## config.mk

```make
export PLATFORM = asap7
export DESIGN_NAME = mem_arbiter
export DESIGN_NICKNAME = d
export VERILOG_FILES = /design/src/rtl/arm_mem_pkg.sv /design/src/rtl/arb_pick2.sv /design/src/rtl/mem_arbiter.sv
export SDC_FILE = /design/constraint.sdc
export NUM_CORES = 1
export LEC_CHECK = 0
export ABC_AREA = 1
export BUFFER_PORTS_ARGS = -buffer_cell BUFx2_ASAP7_75t_R
export CORE_ASPECT_RATIO = 0.6
export CORE_MARGIN = 1
export CORE_UTILIZATION = 54
export CORNER = WC
export CTS_CLUSTER_SIZE = 25
export DETAILED_ROUTE_END_ITERATION = 6
export PLACE_DENSITY_LB_ADDON = 0.08
export SLEW_MARGIN = 20
export SYNTH_ARGS = -nofsm -noshare
export SYNTH_HDL_FRONTEND = slang
export SYNTH_SLANG_ARGS = --single-unit
```

## constraint.sdc

```tcl
# times in ps, capacitances in fF
create_clock -name clk -period 485 [get_ports clk]
set_input_delay 72.75 -clock clk [delete_from_list [all_inputs] [get_ports clk]]
set_output_delay 72.75 -clock clk [all_outputs]
set_load 10 [all_outputs]
```

## src/rtl/arm_mem_pkg.sv

```systemverilog
`default_nettype none
// +--------------------------------------------------------------------+
// | arm_mem_pkg -- shared types and constants for mem_arbiter (rev 1.0) |
// +--------------------------------------------------------------------+
package arm_mem_pkg;

  typedef enum logic {
    REQ_CPU = 1'b0,
    REQ_DBG = 1'b1
  } requester_e;

  typedef enum logic [1:0] {
    ST_IDLE   = 2'd0,
    ST_ACCESS = 2'd1,
    ST_WAIT   = 2'd2
  } arb_state_e;

  localparam int MEM_LAT_MAX = 15;
  localparam int LAT_CNT_W   = $clog2(MEM_LAT_MAX + 1);

endpackage
`default_nettype wire

```

## src/rtl/arb_pick2.sv

```systemverilog
`default_nettype none
// +--------------------------------------------------------------------+
// | arb_pick2 -- two-way one-hot request picker (rev 1.0)              |
// +--------------------------------------------------------------------+
module arb_pick2
  import arm_mem_pkg::*;
(
  input  logic       req_cpu_i,
  input  logic       req_dbg_i,
  input  requester_e last_i,
  input  logic       rr_en_i,
  output logic [1:0] gnt_o
);

  // gnt_o bit index matches the requester_e encoding
  always_comb begin
    gnt_o = 2'b00;
    if (req_cpu_i && req_dbg_i) begin
      if (rr_en_i && (last_i == REQ_CPU)) begin
        gnt_o = 2'b10;
      end else begin
        gnt_o = 2'b01;
      end
    end else if (req_cpu_i) begin
      gnt_o = 2'b01;
    end else if (req_dbg_i) begin
      gnt_o = 2'b10;
    end
  end

endmodule
`default_nettype wire

```

## src/rtl/mem_arbiter.sv

```systemverilog
`default_nettype none
// +--------------------------------------------------------------------+
// | mem_arbiter -- CPU/debug arbiter onto one synchronous memory port.  |
// | Define ARB_ROUND_ROBIN_EN for round-robin ties (rev 1.0).           |
// +--------------------------------------------------------------------+
module mem_arbiter
  import arm_mem_pkg::*;
#(
  parameter int ADDR_W  = 32,
  parameter int DATA_W  = 32,
  parameter int MEM_LAT = 1
) (
  input  logic              clk,
  input  logic              reset,

  input  logic              cpu_req,
  input  logic              cpu_we,
  input  logic [ADDR_W-1:0] cpu_adr,
  input  logic [DATA_W-1:0] cpu_wdata,
  output logic              cpu_gnt,
  output logic              cpu_done,
  output logic [DATA_W-1:0] cpu_rdata,

  input  logic              dbg_req,
  input  logic              dbg_we,
  input  logic [ADDR_W-1:0] dbg_adr,
  input  logic [DATA_W-1:0] dbg_wdata,
  output logic              dbg_gnt,
  output logic              dbg_done,
  output logic [DATA_W-1:0] dbg_rdata,

  output logic              mem_en,
  output logic              mem_we,
  output logic [ADDR_W-1:0] mem_adr,
  output logic [DATA_W-1:0] mem_wdata,
  input  logic [DATA_W-1:0] mem_rdata
);

  localparam logic [LAT_CNT_W-1:0] LAT_LOAD = LAT_CNT_W'(MEM_LAT);
  localparam logic [LAT_CNT_W-1:0] CNT_LAST = LAT_CNT_W'(1);

  arb_state_e           state_q;
  requester_e           owner_q;
  logic                 we_q;
  logic [ADDR_W-1:0]    adr_q;
  logic [DATA_W-1:0]    wdata_q;
  logic [LAT_CNT_W-1:0] cnt_q;
  logic [DATA_W-1:0]    cpu_rdata_q;
  logic [DATA_W-1:0]    dbg_rdata_q;

  logic       in_idle;
  logic       in_access;
  logic [1:0] pick;
  logic [1:0] grant;
  requester_e grant_id;
  requester_e last_w;
  logic       rr_en;
  logic       wr_done;
  logic       rd_done;

  arb_pick2 u_pick (
    .req_cpu_i (cpu_req),
    .req_dbg_i (dbg_req),
    .last_i    (last_w),
    .rr_en_i   (rr_en),
    .gnt_o     (pick)
  );

  // Grant is combinational, so it is also masked by reset to stay quiet while held
  assign in_idle   = (state_q == ST_IDLE) && reset;
  assign in_access = (state_q == ST_ACCESS);
  assign grant     = pick & {2{in_idle}};
  assign grant_id  = grant[1] ? REQ_DBG : REQ_CPU;

`ifdef ARB_ROUND_ROBIN_EN
  requester_e last_q;

  always_ff @(posedge clk or negedge reset) begin
    if (!reset) begin
      last_q <= REQ_DBG;
    end else if (|grant) begin
      last_q <= grant_id;
    end
  end

  assign last_w = last_q;
  assign rr_en  = 1'b1;
`else
  assign last_w = REQ_DBG;
  assign rr_en  = 1'b0;
`endif

  always_ff @(posedge clk or negedge reset) begin
    if (!reset) begin
      state_q     <= ST_IDLE;
      owner_q     <= REQ_CPU;
      we_q        <= 1'b0;
      adr_q       <= '0;
      wdata_q     <= '0;
      cnt_q       <= '0;
      cpu_rdata_q <= '0;
      dbg_rdata_q <= '0;
    end else begin
      case (state_q)
        ST_IDLE: begin
          if (|grant) begin
            owner_q <= grant_id;
            we_q    <= (grant_id == REQ_DBG) ? dbg_we    : cpu_we;
            adr_q   <= (grant_id == REQ_DBG) ? dbg_adr   : cpu_adr;
            wdata_q <= (grant_id == REQ_DBG) ? dbg_wdata : cpu_wdata;
            state_q <= ST_ACCESS;
          end
        end
        ST_ACCESS: begin
          if (we_q) begin
            state_q <= ST_IDLE;
          end else begin
            cnt_q   <= LAT_LOAD;
            state_q <= ST_WAIT;
          end
        end
        ST_WAIT: begin
          cnt_q <= cnt_q - 1'b1;
          if (cnt_q == CNT_LAST) begin
            if (owner_q == REQ_DBG) begin
              dbg_rdata_q <= mem_rdata;
            end else begin
              cpu_rdata_q <= mem_rdata;
            end
            state_q <= ST_IDLE;
          end
        end
        default: state_q <= ST_IDLE;
      endcase
    end
  end

  assign wr_done = in_access && we_q;
  assign rd_done = (state_q == ST_WAIT) && (cnt_q == CNT_LAST);

  assign cpu_gnt  = grant[0];
  assign dbg_gnt  = grant[1];
  assign cpu_done = (wr_done || rd_done) && (owner_q == REQ_CPU);
  assign dbg_done = (wr_done || rd_done) && (owner_q == REQ_DBG);

  // Read data is forwarded in the completion cycle; the register holds it afterwards
  assign cpu_rdata = (rd_done && (owner_q == REQ_CPU)) ? mem_rdata : cpu_rdata_q;
  assign dbg_rdata = (rd_done && (owner_q == REQ_DBG)) ? mem_rdata : dbg_rdata_q;

  assign mem_en    = in_access;
  assign mem_we    = in_access && we_q;
  assign mem_adr   = in_access ? adr_q   : '0;
  assign mem_wdata = in_access ? wdata_q : '0;

endmodule
`default_nettype wire

```

==> results of run 1 <==
==> power groups by stage <==
stage          logic [mW]  clock network [mW]  registers [mW]
6_report             1.51               0.271           0.554
5_1_grt              1.55               0.279           0.560
4_1_cts              1.33               0.269           0.527
3_5_place_dp         1.13                   0           0.534
3_3_place_gp         1.13                   0           0.532
2_1_floorplan       0.936                   0           0.527
==> per-stage QoR <==
| step | setup slack [ps] | hold WS [ps] |
|---|---|---|
| after global placement | 21.2 | 72.5 |
| after detailed placement | 16.6 | 72.5 |
| after floorplan | 9.06 | 44.5 |
| after CTS | -87.5 | 0.411 |
| after global routing | -111 | 1.18 |
| final | -95.3 | 7.03 |
==> how the worst max path moves through the flow <==
stage | start | end | depth (start not counted)
finish | state_q[0] | cpu_rdata[9] | 8
global route | state_q[0] | cpu_rdata[4] | 8
CTS | state_q[0] | cpu_rdata[19] | 8
detailed placement | state_q[0] | dbg_rdata[18] | 7
global placement | state_q[0] | dbg_rdata[18] | 7
floorplan | state_q[0] | cpu_rdata[2] | 6
==> final cells by class <==
cell class              instances  area (um^2)
well taps                      88         2.57
fillers                       728         25.0
flip-flops and latches        136         51.6
repair buffers                639         66.2
clock buffers                  29         5.25
inverters                     207         9.21
tie cells                     136         5.95
multi-input cells             550         71.0
==> cell families after synthesis <==
logic type             count (synthesis)  synth area share, %
AO/OA/AOI/OAI                        202                 18.1
buffers and inverters                269                 11.8
flip-flops                           136                 39.8
other                                  1               0.0338
AND/OR/NAND/NOR                      347                 30.2
==> sequential cells by signal, indices dropped and copies added, names as in the netlist <==
signal / flops
cpu_rdata_q: 32
we_q: 1
dbg_rdata_q: 32
owner_q: 1
adr_q: 32
cnt_q: 4
state_q: 2
wdata_q: 32
==> tightest hold or removal path: stages <==
cell and delay (ps):
BUFx2 23, BUFx2 28, AOI21x1 17, OAI21x1 15
==> synth_stat cells, drive strengths merged <==
library cell / count / area (um^2)
AND2: 65 / 5.69
AO21: 3 / 0.262
AOI21: 65 / 7.58
BUF: 62 / 6.12
DFFASRHQN: 136 / 51.6
INV: 207 / 9.10
NAND2: 140 / 15.7
NAND3: 66 / 10.8
NOR2: 72 / 6.42
NOR3: 1 / 0.160
OA21: 2 / 0.204
OAI21: 132 / 15.4
OR2: 1 / 0.0875
OR3: 2 / 0.175
TIEHI: 1 / 0.0437
==> metal layers <==
| layer | vias up | GRT usage [%] | routed length (um) |
|---|---|---|---|
| M1 | 4179 | - | - |
| M2 | 6278 | 31.4 | 1280 |
| M3 | 1170 | 24.2 | 2060 |
| M4 | 240 | 5.49 | 639 |
| M5 | 4 | 4.55 | 205 |
| M6 | 2 | 0 | 0 |
| M7 | - | 0 | 0 |
==> repair_timing <==
item / 4_1_cts / 5_1_grt
pin swaps: 26 / 24
setup buffers: 22 / 46
setup endpoints to repair: 134 / 181
cloned: 8 / 17
hold buffers: 165 / 35
gates resized for setup: 300 / 358
endpoints found under the hold margin: 137 / 35
==> flow_summary.ini, run 1 <==
[status]
status = finished with violations
violations = negative setup slack

[worst_setup_path]
arrival_ps = 508
critPathRequiredTime_ps = 412
crit_path_max_fanout = 7
r2r_slack_ps = -49
cpMaxStageDelayCell = DFFASRHQNx1
reg2reg_to = wdata_q[23]
rr_startpoint = state_q[0]
path_cells = BUFx3, NAND2x2, NOR3x1, BUFx6f, BUFx16f, NAND3x2, NAND2x2, BUFx6f
path_class = register to primary output
critPathMaxStageDelay_ps = 102
worst_setup_path_end_kind = primary output
crit_buf_inv = 4
r2r_cells = 14
crit_family = buffers and inverters
critPathLaunchType = register

[final_layout]
final_cells = 1785
final_common_cell = BUFx2
antennaDiodeCount = 0
layout_common_cells = BUFx2, INVx1, BUFx6f
area_growth_pct = 63.6
nets = 1853
final_area_um2 = 212
fin_util_pct = 89.4
drive_above_1_share_pct = 53.7

[timing]
fmax_ghz = 1.72
finalCritPeriodShare_pct = 120
drv_slew = 0
hold_viol_final = 0
setup-tns-final_ps = -8298
worstMarginPinSlew_ps = 190
worst_slack_ps = -95.3
finalSetupViolations = 198
slew_headroom_pct = 40.8
rsz0062_at_grt = yes
clock_skew_ps = 7.22
fin_crit_ps = 580

[global_route]
grt_usage_pct = 13.3
grt-ovfl-total = 0
grt_pass1_wl_mm = 5.17
first_global_vias = 10100
grt_max_degree = 81

[clock_network]
cts_tree = done
htreeDepth = 4
clock_path_buffers = 2
cts_made_buffers = 17
cts_root_buf = BUFx4
clock_latency_ps = 127
clock-sinks = 136
clk_pin_slew_ps = 22

[floorplanning]
floorplan.initialDensity_pct = 54.7
core_area_um2 = 237
dieArea_um2 = 308
die_x_um = 22.0
ioPinCount = 300
rows = 44
die_y_um = 14.0

[hold_path]
worstHoldPathCells = 4
min-delay-start = cpu_wdata[10]
hold_path_end = wdata_q[10]
hold_class = input port to register

[power]
peakVddDrop_mv = 5.38
swShare_pct = 48.6
power.internal_mw = 1.20
power_frac_clock_pct = 11.6
power_mw = 2.34
combPwrFrac_pct = 64.7
p_seq_share_pct = 23.7
p_switching_mw = 1.14
powerDensity_mw_per_mm2 = 11000
leakage_nw = 2760

[job]
drv_cap = 0

[yosys]
ys_seq_area_share_pct = 39.8
synth_area_um2 = 129
synth_cells = 955
ys_seq_elements = 136
yosys.cell_types.count = 22
ys_warn_count = 1
syn_area_per_cell_um2 = 0.135

[placed_design]
port_buffers = 299
gp_congestion = 0.552
placed_area_um2 = 159
dp.cells = 1462
dp_hpwl_mm = 2.21

[routing]
first_iter_violations = 252
drc = 0
drtPass1Iterations = 4
vias = 11900
wirelength_mm = 4.18
viasPerCell = 6.65
final_antenna_net_count = 0
wl_per_cell_um = 2.34
No activity file was read; power rests on OpenSTA's default activity.
==> run 2, diff against run 1 <==
--- a/config.mk
+++ b/config.mk
@@ -9,11 +9,12 @@
 export BUFFER_PORTS_ARGS = -buffer_cell BUFx2_ASAP7_75t_R
 export CORE_ASPECT_RATIO = 0.6
 export CORE_MARGIN = 1
-export CORE_UTILIZATION = 54
+export CORE_UTILIZATION = 40
 export CORNER = WC
 export CTS_CLUSTER_SIZE = 25
 export DETAILED_ROUTE_END_ITERATION = 6
 export PLACE_DENSITY_LB_ADDON = 0.08
+export RECOVER_POWER = 100
 export SLEW_MARGIN = 20
 export SYNTH_ARGS = -nofsm -noshare
 export SYNTH_HDL_FRONTEND = slang
==> constraint.sdc (replaced) <==
# times in ps, capacitances in fF
create_clock -name clk -period 571 [get_ports clk]
set_input_delay 85.65 -clock clk [delete_from_list [all_inputs] [get_ports clk]]
set_output_delay 85.65 -clock clk [all_outputs]
set_load 10 [all_outputs]
==> flow_summary.ini, run 2 (synthesized netlist as in run 1, its figures left out) <==
[final_layout]
fillers = 1742
regArea_um2 = 51.6
layout_common_cells = BUFx2, INVx1, DFFASRHQNx1, TIEHIx1, OAI21x1
drive_above_1_share_pct = 41.5
multi_input_area_um2 = 66.4
area_growth_pct = 40.8
antennaDiodeCount = 0
nets = 1626
final_common_cell = BUFx2

[worst_setup_path]
arrival_ps = 498
r2r_cells = 8
r2r_slack_ps = 104
path_cells = NAND2x1, BUFx3, NOR3x2, BUFx6f, BUFx12f, NAND3x2, NAND2x2, BUFx6f
critPathRequiredTime_ps = 485
worst_setup_path_end_kind = primary output
cpMaxStageDelayCell = DFFASRHQNx1
crit_path_max_fanout = 7
rr_startpoint = state_q[0]
crit_path_frequent_cell = BUFx6f
reg2reg_to = adr_q[7]
critPathLaunchType = register
critPathMaxStageDelay_ps = 100
path_class = register to primary output

[timing]
fmax_ghz = 1.71
finalCritPeriodShare_pct = 102
finalSetupViolations = 53
drv_slew = 55
clock_skew_ps = 9.22
worstMarginPinSlew_ps = 382
setup-tns-final_ps = -260
hold_viol_final = 0
rsz0062_at_grt = yes
fin_crit_ps = 584
slew_headroom_pct = -19.4
worst_slack_ps = -13.0
hold_ws_ps = 5.35

[global_route]
grt_max_degree = 55
grt_pass1_wl_mm = 5.12
first_global_vias = 9450
grt-ovfl-total = 0
grt_usage_pct = 10.3

[hold_path]
hold_class = input port to register
min-delay-start = cpu_wdata[27]
hold_path_end = wdata_q[27]
worstHoldPathCells = 3

[routing]
first_iter_violations = 108
drtPass1Iterations = 3
wl_m3_mm = 1.42
m4WireLength_um = 386
viasPerCell = 6.26
drc = 0
wl_per_cell_um = 2.13
vias = 9847
wl_m2_mm = 1.33
final_antenna_net_count = 0
wirelength_mm = 3.35

[placed_design]
dp_hpwl_mm = 2.40
port_buffers = 299
gp_congestion = 0.563

[floorplanning]
ioPinCount = 300
floorplan.initialDensity_pct = 40.6
rows = 51
core_area_um2 = 319
die_x_um = 25.2
dieArea_um2 = 402
die_y_um = 15.9

[power]
powerDensity_mw_per_mm2 = 10300
leakage_nw = 2050
peakVddDrop_mv = 3.74

[clock_network]
clock_path_buffers = 2
cts_made_buffers = 17
htreeDepth = 4
clock-sinks = 136
cts_tree = done
clk_pin_slew_ps = 18
clock_latency_ps = 113
cts_root_buf = BUFx8

[status]
status = finished with violations
violations = max-slew violations, negative setup slack

[job]
drv_cap = 0
-- run 2: cell types whose count changed in the layout (fill, tap and decap cells not counted), sizes merged --
cell	previous run	this run
OAI21	133	132
INV	207	213
NAND3	66	67
BUF	668	436
-- run 2: layout make-up --
class / instances / share of cell area, %
Clock buffer: 24 / 3.49
Clock inverter: 6 / 0.264
Inverter: 207 / 5.04
Multi-Input combinational cell: 550 / 36.5
Sequential cell: 136 / 28.3
Tap cell: 102 / 1.63
Tie cell: 136 / 3.27
Timing Repair Buffer: 412 / 21.5
-- run 2: critical path: cells and delay by family, from the launching register on --
| family | cells | cell delay [ps] |
|---|---|---|
| flops | 1 | 100 |
| simple gates | 4 | 124 |
| buf+inv | 4 | 151 |
-- run 2: worst max path at each step --
stage               startpoint            end  slack [ps]  depth (start not counted)
global placement      cnt_q[3]   dbg_rdata[5]          53                          7
floorplan           state_q[0]   cpu_rdata[2]          82                          6
CTS                   cnt_q[2]   dbg_rdata[5]         -16                          8
finish                cnt_q[2]   cpu_rdata[5]         -13                          8
detailed placement    cnt_q[3]   dbg_rdata[5]          50                          7
global route          cnt_q[2]  dbg_rdata[13]         -33                          8
-- run 2: per-layer routing --
metal,track usage [%],share of wire [%]
M2,24.2,40
M3,17.7,42
M4,5.44,12
M5,3.56,6.2
M6,0,0
M7,0,0
-- run 2: where the power goes --
group / total [mW] / internal (mW) / leakage, nW / switching, mW
Combinational: 1.14 / 0.396 / 1570 / 0.745
Clock: 0.287 / 0.187 / 143 / 0.0998
Sequential: 0.448 / 0.391 / 335 / 0.0570
-- run 2: repair_timing --
| action | 4_1_cts | 5_1_grt |
|---|---|---|
| hold buffers | 2 | 2 |
| hold endpoints to repair | 20 | 2 |
| gates cloned | 12 | 0 |
| gates resized for setup | 274 | 41 |
| endpoints found under the setup margin | 128 | 114 |
| pin swaps | 29 | 27 |
| setup buffers | 32 | 27 |
-- run 2: per-stage QoR --
step / setup WS (ps) / cells / instance area [um^2] / util [%] / power, mW
after floorplan: 82.2 / 1090 / 135 / - / 1.24
after global placement: 53.5 / 1471 / 158 / 49.6 / 1.41
after detailed placement: 50.1 / 1471 / 158 / 49.6 / 1.41
after CTS: -15.7 / 1547 / 179 / 56.3 / 1.86
after global routing: -32.9 / 1573 / 182 / 57.1 / 1.94
final: -13.0 / 1573 / 182 / 57.1 / 1.88
==> run 3, diff against run 2 <==
--- a/config.mk
+++ b/config.mk
@@ -11,8 +11,10 @@
 export CORE_MARGIN = 1
 export CORE_UTILIZATION = 40
 export CORNER = WC
+export CTS_BUF_LIST = BUFx8_ASAP7_75t_R
 export CTS_CLUSTER_SIZE = 25
 export DETAILED_ROUTE_END_ITERATION = 6
+export GPL_TIMING_DRIVEN = 1
 export PLACE_DENSITY_LB_ADDON = 0.08
 export RECOVER_POWER = 100
 export SLEW_MARGIN = 20
==> flow_summary.ini, run 3 (synthesized netlist as in run 1, its figures left out) <==
[hold_path]
worstHoldPathCells = 3
min-delay-start = cpu_wdata[31]
hold_path_end = wdata_q[31]
hold_class = input port to register

[placed_design]
dp_slack_ps = 50.1
gp_congestion = 0.563
dp.cells = 1471
placed_area_um2 = 158
port_buffers = 299
dp_hpwl_mm = 2.40

[power]
powerDensity_mw_per_mm2 = 9920
leakage_nw = 1880
p_switching_mw = 0.870
power_mw = 1.73
power.internal_mw = 0.859
p_seq_share_pct = 25.8
peakVddDrop_mv = 3.28
combPwrFrac_pct = 63.5
power_frac_clock_pct = 10.7
swShare_pct = 50.3

[worst_setup_path]
arrival_ps = 479
rr_startpoint = state_q[0]
crit_path_max_fanout = 6
path_class = register to primary output
reg2reg_to = wdata_q[4]
worst_setup_path_end_kind = primary output
r2r_slack_ps = 99
critPathLaunchType = register
r2r_cells = 7
critPathRequiredTime_ps = 485

[clock_network]
clock_path_buffers = 2
clock-sinks = 136
clock_latency_ps = 91
cts_tree = done
cts_root_buf = BUFx8
clk_pin_slew_ps = 24
htreeDepth = 4
cts_made_buffers = 17

[final_layout]
final_common_cell = BUFx2
layout_common_cells = BUFx2, INVx1, DFFASRHQNx1, TIEHIx1, OAI21x1
final_cells = 1541
antennaDiodeCount = 0
fillers = 1752
area_growth_pct = 34.9
final_area_um2 = 175
nets = 1594
drive_above_1_share_pct = 39.4
fin_util_pct = 54.7

[timing]
finalCritPeriodShare_pct = 99.0
clock_skew_ps = 6.58
finalSetupViolations = 0
slew_headroom_pct = -19.4
fmax_ghz = 1.77
worst_slack_ps = 5.87
rsz0062_at_grt = yes
hold_viol_final = 0
worstMarginPinSlew_ps = 382
fin_crit_ps = 565
drv_slew = 55

[global_route]
first_global_vias = 9217
grt_usage_pct = 9.87
grt-ovfl-total = 0
grt_pass1_wl_mm = 4.93
grt_max_degree = 55

[status]
status = finished with violations
violations = max-slew violations

[floorplanning]
die_x_um = 25.2
die_y_um = 15.9
floorplan.initialDensity_pct = 40.6
rows = 51
dieArea_um2 = 402
core_area_um2 = 319
ioPinCount = 300

[routing]
first_iter_violations = 105
viasPerCell = 6.22
m4WireLength_um = 358
final_antenna_net_count = 0
wl_m3_mm = 1.37
drtPass1Iterations = 3
wl_per_cell_um = 2.12
vias = 9587
wirelength_mm = 3.27
drc = 0
wl_m2_mm = 1.34

[job]
drv_cap = 0
run 3: worst max-delay path by stage:
stage | startpoint | end | slack (ps) | depth (start not counted)
2_1_floorplan | state_q[0] | cpu_rdata[2] | 82 | 6
3_3_place_gp | cnt_q[3] | dbg_rdata[5] | 53 | 7
3_5_place_dp | cnt_q[3] | dbg_rdata[5] | 50 | 7
4_1_cts | state_q[1] | mem_adr[28] | -21 | 5
5_1_grt | state_q[0] | cpu_rdata[4] | -18 | 8
6_report | state_q[0] | cpu_rdata[3] | 6 | 8
run 3: metal layers:
| metal | GRT usage, % | vias up | share of wire [%] |
|---|---|---|---|
| M7 | 0 | - | 0 |
| M6 | 0 | 0 | 0 |
| M5 | 3.53 | 0 | 6.3 |
| M4 | 5.39 | 207 | 11 |
| M3 | 16.7 | 550 | 42 |
| M2 | 23.3 | 5161 | 41 |
| M1 | - | 3669 | - |
run 3: layout make-up:
class	instances	area (um^2)	area share [%]
multi-input cells	550	65.3	37.4
flip-flops and latches	136	51.6	29.5
well taps	102	2.97	1.70
tie cells	136	5.95	3.41
clock inverters	9	0.627	0.359
clock buffers	21	3.67	2.11
inverters	207	9.20	5.27
repair buffers	380	35.3	20.2
run 3: through the flow:
step / hold WS (ps) / TNS, ps
after floorplan: 57.4 / 0
after global placement: 90.1 / 0
after detailed placement: 89.6 / 0
after CTS: 10.3 / -562
after global routing: 16.8 / -415
final: 25.1 / 0
run 3: worst max-delay path, cell delays in order (launching register included):
cell and delay, ps:
DFFASRHQNx1 96, BUFx3 40, NAND2x2 34, NOR3x2 43, BUFx2 45, BUFx12f 31
NAND3x1 27, NAND2x2 23, BUFx4f 44
run 3: what timing repair did:
| item | CTS | global route |
|---|---|---|
| gates resized for setup | 132 | 125 |
| pin swaps | 4 | 17 |
| cloned | 6 | 4 |
| setup buffers | 8 | 22 |
| setup endpoints to repair | 126 | 128 |
| endpoints found under the hold margin | 20 | 0 |
| hold buffers | 1 | 0 |
run 3: power groups by stage:
stage,sequential (mW),clock [mW],combinational [mW]
floorplan,0.447,0,0.795
global placement,0.451,0,0.958
detailed placement,0.452,0,0.960
CTS,0.447,0.189,1.03
global route,0.453,0.197,1.14
finish,0.446,0.186,1.10
